--- config.mk ---
export PLATFORM = ihp-sg13g2
export DESIGN_NAME = age_select_policy_flat
export DESIGN_NICKNAME = d
export VERILOG_FILES = /design/src/rtl/age_select_policy_pkg.sv /design/src/rtl/age_select_policy_if.sv /design/src/rtl/age_select_policy_age_matrix.sv /design/src/rtl/age_select_policy.sv /design/src/flat_wrapper.sv
export SDC_FILE = /design/constraint.sdc
export NUM_CORES = 1
export LEC_CHECK = 0
export CAP_MARGIN = 40
export CORE_MARGIN = 22
export CORE_UTILIZATION = 60
export CTS_CLUSTER_DIAMETER = 120
export DETAILED_ROUTE_END_ITERATION = 10
export DONT_BUFFER_PORTS = 1
export PLACE_DENSITY = 0.77
export SYNTH_ARGS = -nofsm -noshare
export SYNTH_HDL_FRONTEND = slang
export SYNTH_SLANG_ARGS = --single-unit
--- constraint.sdc ---
create_clock -name clock -period 1.4 [get_ports clock]
set_clock_uncertainty 0.2 [all_clocks]
set_input_delay 0 -clock clock [delete_from_list [all_inputs] [get_ports clock]]
set_output_delay 0 -clock clock [all_outputs]
set_load 0.01 [all_outputs]
--- src/rtl/age_select_policy_pkg.sv ---
// Shared backend parameters for the issue-queue age/select policy.
package age_select_policy_pkg;

  localparam int unsigned NUM_ENTRY_DEFAULT = 8;
  localparam int unsigned NUM_ENQ_DEFAULT   = 2;
  localparam int unsigned NUM_DEQ_DEFAULT   = 2;
  localparam int unsigned ENTRY_IDX_W       = $clog2(NUM_ENTRY_DEFAULT);

  typedef logic [ENTRY_IDX_W-1:0] entry_idx_t;

endpackage

--- src/rtl/age_select_policy_if.sv ---
// Allocate/request/grant bundle between an issue queue and its age-select policy.
interface age_select_policy_if
  import age_select_policy_pkg::*;
#(
  parameter int unsigned NUM_ENTRY = NUM_ENTRY_DEFAULT
);

  logic [NUM_ENTRY-1:0] io_validVec;
  logic                 io_allocate_0_valid;
  logic [NUM_ENTRY-1:0] io_allocate_0_bits;
  logic                 io_allocate_1_valid;
  logic [NUM_ENTRY-1:0] io_allocate_1_bits;
  logic                 io_enq_fire_0;
  logic                 io_enq_fire_1;
  logic [NUM_ENTRY-1:0] io_request;
  logic                 io_grant_0_valid;
  logic [NUM_ENTRY-1:0] io_grant_0_bits;
  logic                 io_grant_1_valid;
  logic [NUM_ENTRY-1:0] io_grant_1_bits;
  logic                 io_flush;

  modport master (
    output io_validVec, io_enq_fire_0, io_enq_fire_1, io_request, io_flush,
    input  io_allocate_0_valid, io_allocate_0_bits,
    input  io_allocate_1_valid, io_allocate_1_bits,
    input  io_grant_0_valid, io_grant_0_bits, io_grant_1_valid, io_grant_1_bits
  );

  modport slave (
    input  io_validVec, io_enq_fire_0, io_enq_fire_1, io_request, io_flush,
    output io_allocate_0_valid, io_allocate_0_bits,
    output io_allocate_1_valid, io_allocate_1_bits,
    output io_grant_0_valid, io_grant_0_bits, io_grant_1_valid, io_grant_1_bits
  );

endinterface

--- src/rtl/age_select_policy_age_matrix.sv ---
// Age matrix: age[i][j]=1 means entry i is older than entry j; enqueued entries become youngest.
module age_matrix
  import age_select_policy_pkg::*;
#(
  parameter int unsigned NUM_ENTRY = NUM_ENTRY_DEFAULT
) (
  input  logic                                clock,
  input  logic                                reset,
  input  logic                                flush,
  input  logic                                fire0,
  input  logic                                fire1,
  input  logic [NUM_ENTRY-1:0]                entry0,
  input  logic [NUM_ENTRY-1:0]                entry1,
  output logic [NUM_ENTRY-1:0][NUM_ENTRY-1:0] age
);

  logic [NUM_ENTRY-1:0][NUM_ENTRY-1:0] age_q;
  logic [NUM_ENTRY-1:0][NUM_ENTRY-1:0] age_next;

  // Port 0 is applied before port 1 so a dual enqueue leaves entry0 older than entry1.
  always_comb begin
    age_next = age_q;
    if (fire0) begin
      for (int unsigned i = 0; i < NUM_ENTRY; i++) begin
        if (entry0[i]) age_next[i] = '0;
        else           age_next[i] = age_next[i] | entry0;
      end
    end
    if (fire1) begin
      for (int unsigned i = 0; i < NUM_ENTRY; i++) begin
        if (entry1[i]) age_next[i] = '0;
        else           age_next[i] = age_next[i] | entry1;
      end
    end
  end

  always_ff @(posedge clock or negedge reset) begin
    if (!reset)     age_q <= '0;
    else if (flush) age_q <= '0;
    else            age_q <= age_next;
  end

  assign age = age_q;

endmodule

--- src/rtl/age_select_policy.sv ---
// Issue-queue age-ordered select: free-entry allocation plus oldest-first grant on up to two ports.
module age_select_policy
  import age_select_policy_pkg::*;
#(
  parameter int unsigned NUM_ENTRY = NUM_ENTRY_DEFAULT,
  parameter int unsigned NUM_ENQ   = NUM_ENQ_DEFAULT,
  parameter int unsigned NUM_DEQ   = NUM_DEQ_DEFAULT
) (
  input  logic                clock,
  input  logic                reset,
  age_select_policy_if.slave  io
);

  logic [NUM_ENTRY-1:0]                alloc0;
  logic                                alloc0_valid;
  logic [NUM_ENTRY-1:0]                alloc_hi;
  logic                                alloc_hi_found;
  logic [NUM_ENTRY-1:0]                alloc1;
  logic                                alloc1_valid;
  logic                                fire0;
  logic                                fire1;
  logic [NUM_ENTRY-1:0][NUM_ENTRY-1:0] age;
  logic [NUM_ENTRY-1:0][NUM_ENTRY-1:0] beats;
  logic [NUM_ENTRY-1:0]                cand1;
  logic [NUM_ENTRY-1:0]                win0;
  logic [NUM_ENTRY-1:0]                win1;

  // Lowest free entry for port 0, highest free entry for port 1.
  always_comb begin
    alloc0         = '0;
    alloc0_valid   = 1'b0;
    alloc_hi       = '0;
    alloc_hi_found = 1'b0;
    for (int unsigned i = 0; i < NUM_ENTRY; i++) begin
      if (!io.io_validVec[i]) begin
        if (!alloc0_valid) begin
          alloc0[i]    = 1'b1;
          alloc0_valid = 1'b1;
        end
        alloc_hi       = '0;
        alloc_hi[i]    = 1'b1;
        alloc_hi_found = 1'b1;
      end
    end
    alloc1_valid = (NUM_ENQ > 1) && alloc_hi_found && (alloc_hi != alloc0);
    alloc1       = alloc1_valid ? alloc_hi : '0;
  end

  assign fire0 = io.io_enq_fire_0 & alloc0_valid;
  assign fire1 = io.io_enq_fire_1 & alloc1_valid;

  age_matrix #(
    .NUM_ENTRY (NUM_ENTRY)
  ) u_age_matrix (
    .clock  (clock),
    .reset  (reset),
    .flush  (io.io_flush),
    .fire0  (fire0),
    .fire1  (fire1),
    .entry0 (alloc0),
    .entry1 (alloc1),
    .age    (age)
  );

  // beats[i][j]: entry j is older than entry i; unordered pairs fall back to lower index.
  always_comb begin
    beats = '0;
    for (int unsigned i = 0; i < NUM_ENTRY; i++) begin
      for (int unsigned j = 0; j < NUM_ENTRY; j++) begin
        if (j != i) beats[i][j] = age[j][i] | (~age[i][j] & (j < i));
      end
    end
  end

  always_comb begin
    win0  = '0;
    win1  = '0;
    cand1 = '0;
    for (int unsigned i = 0; i < NUM_ENTRY; i++) begin
      win0[i] = io.io_request[i] & ~(|(io.io_request & beats[i]));
    end
    if (NUM_DEQ > 1) cand1 = io.io_request & ~win0;
    for (int unsigned i = 0; i < NUM_ENTRY; i++) begin
      win1[i] = cand1[i] & ~(|(cand1 & beats[i]));
    end
  end

  assign io.io_allocate_0_valid = alloc0_valid;
  assign io.io_allocate_0_bits  = alloc0;
  assign io.io_allocate_1_valid = alloc1_valid;
  assign io.io_allocate_1_bits  = alloc1;
  assign io.io_grant_0_valid    = |win0;
  assign io.io_grant_0_bits     = win0;
  assign io.io_grant_1_valid    = |win1;
  assign io.io_grant_1_bits     = win1;

endmodule

--- src/flat_wrapper.sv ---
// flat-port wrapper written by rule: the top's interface ports become plain ports
module age_select_policy_flat import age_select_policy_pkg::*;
#(
  parameter int unsigned NUM_ENTRY = NUM_ENTRY_DEFAULT,
  parameter int unsigned NUM_ENQ   = NUM_ENQ_DEFAULT,
  parameter int unsigned NUM_DEQ   = NUM_DEQ_DEFAULT
)
  (clock, reset, io_io_validVec, io_io_enq_fire_0, io_io_enq_fire_1, io_io_request, io_io_flush, io_io_allocate_0_valid, io_io_allocate_0_bits, io_io_allocate_1_valid, io_io_allocate_1_bits, io_io_grant_0_valid, io_io_grant_0_bits, io_io_grant_1_valid, io_io_grant_1_bits);
  age_select_policy_if #(.NUM_ENTRY(NUM_ENTRY)) io_i ();
  input  logic clock;
  input  logic reset;
  input wire logic [$bits(io_i.io_validVec)-1:0] io_io_validVec;
  input wire logic [$bits(io_i.io_enq_fire_0)-1:0] io_io_enq_fire_0;
  input wire logic [$bits(io_i.io_enq_fire_1)-1:0] io_io_enq_fire_1;
  input wire logic [$bits(io_i.io_request)-1:0] io_io_request;
  input wire logic [$bits(io_i.io_flush)-1:0] io_io_flush;
  output wire logic [$bits(io_i.io_allocate_0_valid)-1:0] io_io_allocate_0_valid;
  output wire logic [$bits(io_i.io_allocate_0_bits)-1:0] io_io_allocate_0_bits;
  output wire logic [$bits(io_i.io_allocate_1_valid)-1:0] io_io_allocate_1_valid;
  output wire logic [$bits(io_i.io_allocate_1_bits)-1:0] io_io_allocate_1_bits;
  output wire logic [$bits(io_i.io_grant_0_valid)-1:0] io_io_grant_0_valid;
  output wire logic [$bits(io_i.io_grant_0_bits)-1:0] io_io_grant_0_bits;
  output wire logic [$bits(io_i.io_grant_1_valid)-1:0] io_io_grant_1_valid;
  output wire logic [$bits(io_i.io_grant_1_bits)-1:0] io_io_grant_1_bits;
  assign io_i.io_validVec = io_io_validVec;
  assign io_i.io_enq_fire_0 = io_io_enq_fire_0;
  assign io_i.io_enq_fire_1 = io_io_enq_fire_1;
  assign io_i.io_request = io_io_request;
  assign io_i.io_flush = io_io_flush;
  assign io_io_allocate_0_valid = io_i.io_allocate_0_valid;
  assign io_io_allocate_0_bits = io_i.io_allocate_0_bits;
  assign io_io_allocate_1_valid = io_i.io_allocate_1_valid;
  assign io_io_allocate_1_bits = io_i.io_allocate_1_bits;
  assign io_io_grant_0_valid = io_i.io_grant_0_valid;
  assign io_io_grant_0_bits = io_i.io_grant_0_bits;
  assign io_io_grant_1_valid = io_i.io_grant_1_valid;
  assign io_io_grant_1_bits = io_i.io_grant_1_bits;
  age_select_policy #(.NUM_ENTRY(NUM_ENTRY), .NUM_ENQ(NUM_ENQ), .NUM_DEQ(NUM_DEQ)) u_core (.clock(clock), .reset(reset), .io(io_i));
endmodule
== Word-level counts from Yosys, hierarchy flattened ==
Cells that the tools add are included.
Word-level totals
  logic and storage cells: 210
  register bits after elaboration: 64
  bits of input ports: 21
  output and inout bits: 36
Cells by class
  bitwise logic cells: 124
  reductions and logical operators: 19
  muxes and demuxes: 58
  eq/ne operators: 1
Operators with widths (number)
  $mux 64: 3
  $mux 8: 24
  $reduce_or 8->1: 18
  $or 8x8->8: 16
  $and 8x8->8: 15
  $not 1->1: 44
  $mux 1: 31
  $or 1x1->1: 28
  $and 1x1->1: 18
  $and 8x7->8: 2
  $ne 8x8->1: 1
  $not 8->8: 1
  $logic_and 1x1->1: 1

== Longest topological paths before layout ==
Gate-level depths: netlist of the first run.
  depth after elaboration: 17
  gate-level depth with buffers: 10
  depth with buffers taken out: 8

== Modules after synthesis ==
From an unflattened synthesis of the first run, not the netlist that was laid out.
Second synthesis, totals
  cell total of the unflattened synthesis: 494
  area, all modules: 7383.2 µm²
Modules (own cells, without submodules)
  age_matrix: sequential area each 3135.3 µm², cells each 244, times used 1, area an instance 4998.4 µm²
  age_select_policy: sequential area each 0.0 µm², cells each 250, times used 1, area an instance 2384.8 µm²

== Worst setup path before layout of the first run ==
Ideal clock, no wire load.
  path type: register -> output
  from: reg u_core.u_age_matrix.age_q (netlist bit u_core.u_age_matrix.age[50])
  to: out io_io_grant_1_valid
  cell stages (with the launch flop): 10
  arrival time: 1.138 ns
  path slack: 0.062 ns
  required time: 1.200 ns
  buffers on the path: 1
  cell sequence: dfrbpq_1 > nand2b_1 > a221oi_1 > nand4_1 > buf_2 > inv_2 > nor4_1 > and4_1 > nor4_2 > nand4_1
On the way
  longest elaborated chain between the ends: 13
  elaborated cells between the ends (all ways): 45
  those cells by class: bitwise (34); reduce/logical (11)
RTL lines
  start, declared: line age_select_policy_age_matrix.sv:17  | logic [NUM_ENTRY-1:0][NUM_ENTRY-1:0] age_q;
  start signal, assigned: line age_select_policy_age_matrix.sv:40  | else age_q <= age_next;
  $not 1->1 (*): line age_select_policy.sv:70  | if (j != i) beats[i][j] = age[j][i] | (~age[i][j] & (j < i));
  $or 1x1->1 (*): line age_select_policy.sv:70
  $and 8x8->8 (*): line age_select_policy.sv:80  | win0[i] = io.io_request[i] & ~(|(io.io_request & beats[i]));
  $reduce_or 8->1 (*): line age_select_policy.sv:80
  $not 1->1 (*): line age_select_policy.sv:80
  $and 1x1->1 (*): line age_select_policy.sv:80
  net io_io_grant_0_bits[6]: line flat_wrapper.sv:22  | output wire logic [$bits(io_i.io_grant_0_bits)-1:0] io_io_grant_0_bits;
  $not 8->8 (*): line age_select_policy.sv:82  | if (NUM_DEQ > 1) cand1 = io.io_request & ~win0;
  $and 8x8->8 (*): line age_select_policy.sv:82
  $and 8x8->8: line age_select_policy.sv:84  | win1[i] = cand1[i] & ~(|(cand1 & beats[i]));
  $reduce_or 8->1: line age_select_policy.sv:84
  $not 1->1: line age_select_policy.sv:84
  $and 1x1->1 (*): line age_select_policy.sv:84
  net io_io_grant_1_bits[6]: line flat_wrapper.sv:24  | output wire logic [$bits(io_i.io_grant_1_bits)-1:0] io_io_grant_1_bits;
  $reduce_or 8->1 (*): line age_select_policy.sv:94  | assign io.io_grant_1_valid = |win1;
  end, declared: line flat_wrapper.sv:23  | output wire logic [$bits(io_i.io_grant_1_valid)-1:0] io_io_grant_1_valid;
The timed path passes the listed nets; every way through them passes the cells marked *.

== Final worst setup path of the first run ==
  from: reg u_core.u_age_matrix.age_q (netlist bit u_core.u_age_matrix.age[25])
  to: out io_io_grant_1_valid
On the way
  longest elaborated chain between the ends: 13
  elaborated cells between the ends (all ways): 45
  those cells by class: bitwise (34); reduce/logical (11)
RTL lines (line)
  $not 1->1: age_select_policy.sv:70
  $or 1x1->1: age_select_policy.sv:70
  $and 8x8->8: age_select_policy.sv:80
  $reduce_or 8->1: age_select_policy.sv:80
  $not 1->1: age_select_policy.sv:80
  $and 1x1->1: age_select_policy.sv:80
  $not 8->8: age_select_policy.sv:82
  $and 8x8->8: age_select_policy.sv:82
  $and 8x8->8 / $and 8x7->8 (equally long branches): age_select_policy.sv:84
  $reduce_or 8->1: age_select_policy.sv:84
  $not 1->1: age_select_policy.sv:84
  $and 1x1->1: age_select_policy.sv:84
  $reduce_or 8->1 (*): age_select_policy.sv:94
Mark *: on every way between the ends. The rest lies on a longest branch, timed or not.

==> results of run 1 <==
[power by group through the flow]
stage	clock, uW	sequential (uW)	combinational, uW
2_1_floorplan	0	2290	311
3_3_place_gp	0	2300	408
3_5_place_dp	0	2300	416
4_1_cts	560	2280	511
5_1_grt	604	2280	658
6_report	566	2280	617
[final cells by class]
class / instances / area, um^2 / area share
Tie cell: 1 / 7.26 / 0.000828
Clock buffer: 9 / 131 / 0.0149
Timing Repair Buffer: 236 / 2150 / 0.245
Sequential cell: 56 / 2780 / 0.317
Inverter: 28 / 192 / 0.0219
Multi-Input combinational cell: 344 / 3510 / 0.400
[timing repair]
action,in CTS,in global routing
hold buffers,18,3
setup endpoints to repair,15,74
cloned,0,0
gates resized for setup,50,54
setup buffers,45,40
pin swaps,41,37
endpoints found under the hold margin,131,63
[through the flow]
| step | utilization | cell area, um^2 | setup WS [ns] | instances | TNS, ns |
|---|---|---|---|---|---|
| floorplan | - | 6740 | 0.0619 | 468 | 0 |
| global placement | 0.679 | 7320 | -0.179 | 568 | -0.560 |
| detailed placement | 0.679 | 7320 | -0.157 | 568 | -0.477 |
| CTS | 0.765 | 8240 | -0.293 | 640 | -8.82 |
| global route | 0.814 | 8770 | -0.495 | 674 | -5.20 |
| finish | 0.814 | 8770 | -0.422 | 674 | -3.77 |
[metal layers]
layer / global-route usage / vias up / wire, um
Metal4: 0.0162 / 25 / 2900
Metal3: 0.185 / 473 / 8720
Metal1: - / 2108 / -
Metal2: 0.298 / 2291 / 9390
Metal5: 0 / - / 228
[cells by family (layout without fill, tap and decap cells)]
group | count (synthesis) | in the layout | share of synthesized area
AO/OA/AOI/OAI | 168 | 168 | 0.246
AND/OR/NAND/NOR | 176 | 176 | 0.253
buffers and inverters | 67 | 273 | 0.0928
flip-flops | 56 | 56 | 0.407
other | 1 | 1 | 0.00108
[cells in the mapped netlist (4+ instances only)]
cell type and n:
nand2_1 16, nor2_1 20, a21oi_1 57, buf_4 4, and2_1 41, buf_2 16, a221oi_1 10, inv_1 27
a22oi_1 34, nand2b_1 29, and4_1 6, nand4_1 9, nand2_2 18, and3_1 4, buf_1 11, dfrbpq_1 56
nor4_1 5, nor3_1 5, o21ai_1 63, buf_8 8, nand3_1 9
[worst paths after layout]
check	slack [ns]	endpoint	cells past startpoint	from
setup / recovery	-0.42	io_io_grant_1_valid	9	u_core.u_age_matrix.age[25]
hold / removal	-0.005	io_io_allocate_1_valid	2	io_io_validVec[0]
setup reg to reg	0.27	u_core.u_age_matrix.age[2]	4	u_core.u_age_matrix.age[2]
hold reg to reg	0.17	u_core.u_age_matrix.age[5]	2	u_core.u_age_matrix.age[5]
max in group asynchronous	0.70	u_core.u_age_matrix.age[56]	2	reset
min in group asynchronous	0.25	u_core.u_age_matrix.age[34]	2	reset
[worst register-to-register path: cells and delay by family (launching register included)]
kind / cells / stage delay (ns)
compound gates: 2 / 0.17
buf+inv: 2 / 0.46
flops: 1 / 0.19
==> qor.yml, run 1 <==
crit_chain: "inv_2 > o21ai_1 > nand4_1 > buf_2 > a22oi_1 > and4_1 > nor4_2 > nand4_1 > buf_2"
rsz0062_at_grt: "yes"
swShare: 0.201
seq_area_frac_synth: 0.407
status: "finished, violations left"
n_tap_cell: 0
drv_cap: 0
violations: "negative hold slack, max-fanout violations, negative setup slack"
cp.required_ns: 1.20
power_frac_comb: 0.178
arrival_ns: 1.62
postRouteAntennaNets: 0
final_common_cell: "buf_1"
hold_violations: 1
critPathMaxFanout: 6
finalCritPeriodShare: 1.30
clk_latency_ns: 0.22
fmax_ghz: 0.549
vias_per_cell: 7.27
syn_area_mm2: 0.00674
worst_pin_slew_ns: 0.295
syn_inst: 468
switchingPower_uw: 696
pin_count: 57
drv_fanout: 1
powerDensity_mw_per_mm2: 395
htree_levels: 3
cp_num_buf_inv: 3
antenna_found_initial: 0
total_power_uw: 3470
ys_seq_elements: 56
holdWs_ns: -0.00532
grt_first_pass_wirelength_um: 30200
drtIter0Drc: 561
wl_um: 21200
crit_family: "simple AND/OR/NAND/NOR gates"
clkPwrFrac: 0.163
clock-root-buffer: "buf_4"
synth_area_leaders: "dfrbpq_1 (41%), o21ai_1 (8.5%), a21oi_1 (7.7%), and2_1 (5.5%), a22oi_1 (5.5%)"
grt-ovfl-total: 0
die_area_mm2: 0.0225
synth.distinct_cells: 33
slowest_stage: "dfrbpq_2"
path_class: "flop to output port"
syn_to_final_growth_pct: 30.0
intPower_uw: 2770
fp.dieH_um: 150
relSlewSlack: 0.882
ys.flop_type: "dfrbpq_1"
largest_register_ffs: 56
vdd_drop_max_v: 0.00535
cts.sinks: 56
yosysWarnings: 1
critPathMaxStageDelay_ns: 0.22
drv_slew: 0
avgSynthCellArea_um2: 14.4
port_buffers: 0
num_vias: 4897
min_path_type: "input pin to output port"
setup_viol_count_final: 17
gp_congestion: 0.585
fin_ws_ns: -0.422
drc: 0
power.leakage_uw: 0.192
cts_buffers: 9
grt_util_all_layers: 0.121
endpoint_kind: "output port"
mostFrequentLayoutCells: "buf_1 (167), o21ai_1 (63), a21oi_1 (54), buf_2 (37)"
tritoncts: "done"
grt_pass1_vias: 4373
dp_hpwl_um: 14000
start_kind: "flop"
first_pass_iters: 4
pwr-share-seq: 0.659
num_rows: 27
n_antenna_cell: 0
core_area_mm2: 0.0108
drive_gt1_frac: 0.220
clk_pin_slew_ns: 0.05
synth_top_cell_by_area: "dfrbpq_1"
synth_top_area_frac: 0.407
nFillCells: 412
grt_max_degree: 57
nNetsFinal: 697
avgRoutedWirePerCell_um: 31.5
period_minus_slack_ns: 1.82
cts_buffer_depth: 2
die_x_um: 150
syn_nets: 489
start_util: 0.626
Note: power is estimated with default switching activity, not from simulation.
==> run 2, diff against run 1 <==
--- a/config.mk
+++ b/config.mk
@@ -12,6 +12,7 @@
 export DETAILED_ROUTE_END_ITERATION = 10
 export DONT_BUFFER_PORTS = 1
 export PLACE_DENSITY = 0.77
+export REMOVE_ABC_BUFFERS = 1
 export SYNTH_ARGS = -nofsm -noshare
 export SYNTH_HDL_FRONTEND = slang
 export SYNTH_SLANG_ARGS = --single-unit
==> run 2 against run 1 <==
The run ends with max-fanout violations, negative setup slack unresolved. First-iteration DRC count decreased by 23%. Cell count decreased by 8.3%. Sequential cell count is the same. Clock-buffer cell count stayed put. Utilization decreased by 5.1 points. Clock power rose by 0.7%. Wire length shrank 7.7%.
==> qor.yml, run 2 (synthesis gave the netlist of run 1 again) <==
nNetsFinal: 641  # -8.0%
pwr-share-seq: 0.669  # +0.010
mostFrequentLayoutCells: "buf_1 (123), o21ai_1 (63), a21oi_1 (53), and2_1 (35), a22oi_1 (34)"
setup_viol_count_final: 12  # -5
clk_pin_slew_ns: 0.05  # about the same
drc: 0  # unchanged
hold_path_depth: 3  # +1
vias_per_cell: 7.25  # -0.23%
nFillCells: 509  # +24%
r2r_setup_slack_ns: 0.44  # +0.17 ns
cts_buffer_depth: 2  # unchanged
multi_input_area_mm2: 0.00348  # -0.72%
powerDensity_mw_per_mm2: 415  # +5.0%
port_buffers: 0  # unchanged
r2r_end: "u_core.u_age_matrix.age[41]"
wl_um: 19600  # -7.7%
syn_to_final_growth_pct: 21.9
intPower_uw: 2740  # -1.1%
swShare: 0.197  # -0.00363
total_power_uw: 3410  # -1.6%
die_x_um: 150  # unchanged
fp.dieH_um: 150  # unchanged
critPathMaxFanout: 4  # -2
grt_first_pass_wirelength_um: 28800  # -4.5%
grt-ovfl-total: 0  # unchanged
n_tap_cell: 0  # unchanged
clkPwrFrac: 0.167  # +0.004
cts.sinks: 56  # unchanged
pin_count: 57  # unchanged
vdd_drop_max_v: 0.00344  # -36%
period_minus_slack_ns: 1.76  # -0.0583 ns
gp_congestion: 0.568  # -2.9%
holdWs_ns: 0.00454  # +0.00987 ns
antenna_found_initial: 0  # unchanged
num_rows: 27  # unchanged
clk_latency_ns: 0.23  # about the same
switchingPower_uw: 672  # -3.3%
wl_metal3_um: 9030  # +3.5%
regArea_mm2: 0.00279  # +0.20%
power_frac_comb: 0.164  # -0.014
clock-root-buffer: "buf_4"
tns_ns: -2.77  # +1.00 ns
largest_register_ffs: 56  # unchanged
violations: "max-fanout violations, negative setup slack"
die_area_mm2: 0.0225  # unchanged
wl_metal2_um: 8580  # -8.6%
drv_fanout: 1  # unchanged
n_antenna_cell: 0  # unchanged
worst_pin_slew_ns: 0.337  # +0.0425 ns
worstHoldEndpoint: "io_io_allocate_0_bits[6]"
endpoint_kind: "output port"
path_class: "flop to output port"
grt_pass1_vias: 4175  # -4.5%
grt_util_all_layers: 0.116  # -0.00455
power.leakage_uw: 0.204  # +6.8%
reg2reg_from: "u_core.u_age_matrix.age[41]"
rsz0062_at_grt: "yes"
drive_gt1_frac: 0.217  # -0.00276
dp_hpwl_um: 14000  # about the same
route.metal4.wl_um: 1930  # -33%
hold_violations: 0  # -1
htree_levels: 3  # unchanged
num_vias: 4480  # -8.5%
first_pass_iters: 5  # +1
relSlewSlack: 0.865  # -0.0170
core_area_mm2: 0.0108  # unchanged
start_util: 0.626  # unchanged
cts_buffers: 9  # unchanged
drtIter0Drc: 431  # -23%
postRouteAntennaNets: 0  # unchanged
fin_ws_ns: -0.364  # +0.0583 ns
min_path_type: "input pin to output port"
start_kind: "flop"
avgRoutedWirePerCell_um: 31.7  # +0.65%
drv_slew: 0  # unchanged
finalCritPeriodShare: 1.26  # -0.0417
grt_max_degree: 57  # unchanged
dp.cells: 540  # -4.9%
min_from: "io_io_validVec[5]"
fmax_ghz: 0.567  # +3.3%
drv_cap: 0  # unchanged
r2r_cells: 5  # +1
fin_cells: 618  # -8.3%
status: "finished, violations left"
arrival_ns: 1.56  # -0.06 ns
cp.required_ns: 1.20  # about the same
final_common_cell: "buf_1"
tritoncts: "done"
## run 2: changes by cell type in the layout (fill, tap and decap cells not counted), sizes merged
cell,previous run,this run
dlygate4sd2,4,5
buf,226,171
dlygate4sd3,14,12
## run 2: worst max path at each step
stage                                start             endpoint  slack (ns)  cells past startpoint
2_1_floorplan  u_core.u_age_matrix.age[50]  io_io_grant_1_valid       -0.06                      8
3_3_place_gp   u_core.u_age_matrix.age[16]  io_io_grant_1_valid       -0.05                      8
3_5_place_dp    u_core.u_age_matrix.age[8]  io_io_grant_1_valid       -0.08                      8
4_1_cts         u_core.u_age_matrix.age[1]  io_io_grant_1_valid       -0.29                     10
5_1_grt        u_core.u_age_matrix.age[41]  io_io_grant_1_valid       -0.45                     10
6_report       u_core.u_age_matrix.age[22]  io_io_grant_1_valid       -0.36                     10
## run 2: final cells by class
type                       instances  share of cell area
sequential                        56               0.339
inverter                          28              0.0214
timing repair buffer             180               0.199
tie                                1            0.000883
clock buffer                       9              0.0159
multi-input combinational        344               0.424
## run 2: metrics by stage
| step | util | setup WS, ns | instance area [um^2] |
|---|---|---|---|
| floorplan | - | -0.0600 | 6270 |
| global placement | 0.661 | -0.0452 | 7120 |
| detailed placement | 0.661 | -0.0764 | 7120 |
| CTS | 0.730 | -0.291 | 7870 |
| global route | 0.763 | -0.446 | 8220 |
| finish | 0.763 | -0.364 | 8220 |
## run 2: repair_timing
item,in CTS,in global routing
endpoints found under the hold margin,132,56
resized for setup,42,47
setup buffers,26,23
endpoints found under the setup margin,13,69
hold buffers,18,2
pin swaps,25,26
## run 2: routing by layer
layer / global-route usage / part of all wire / vias to the layer above
Metal5: 0 / 0.0031 / -
Metal4: 0.00925 / 0.099 / 10
Metal3: 0.187 / 0.46 / 341
Metal2: 0.281 / 0.44 / 2140
Metal1: - / - / 1989
## run 2: power groups by stage
| stage | clock network (uW) | logic [uW] | registers [uW] |
|---|---|---|---|
| 2_1_floorplan | 0 | 249 | 2290 |
| 3_3_place_gp | 0 | 390 | 2300 |
| 3_5_place_dp | 0 | 400 | 2300 |
| 4_1_cts | 562 | 481 | 2280 |
| 5_1_grt | 617 | 597 | 2280 |
| 6_report | 570 | 558 | 2280 |
## run 2: critical path: stages (launching register included)
cell,delay (ns)
dfrbpq_1,0.19
nand2b_2,0.12
a221oi_1,0.15
nand4_1,0.14
buf_4,0.12
buf_2,0.09
a22oi_1,0.11
and4_1,0.20
a21oi_1,0.05
nand4_1,0.07
buf_2,0.10
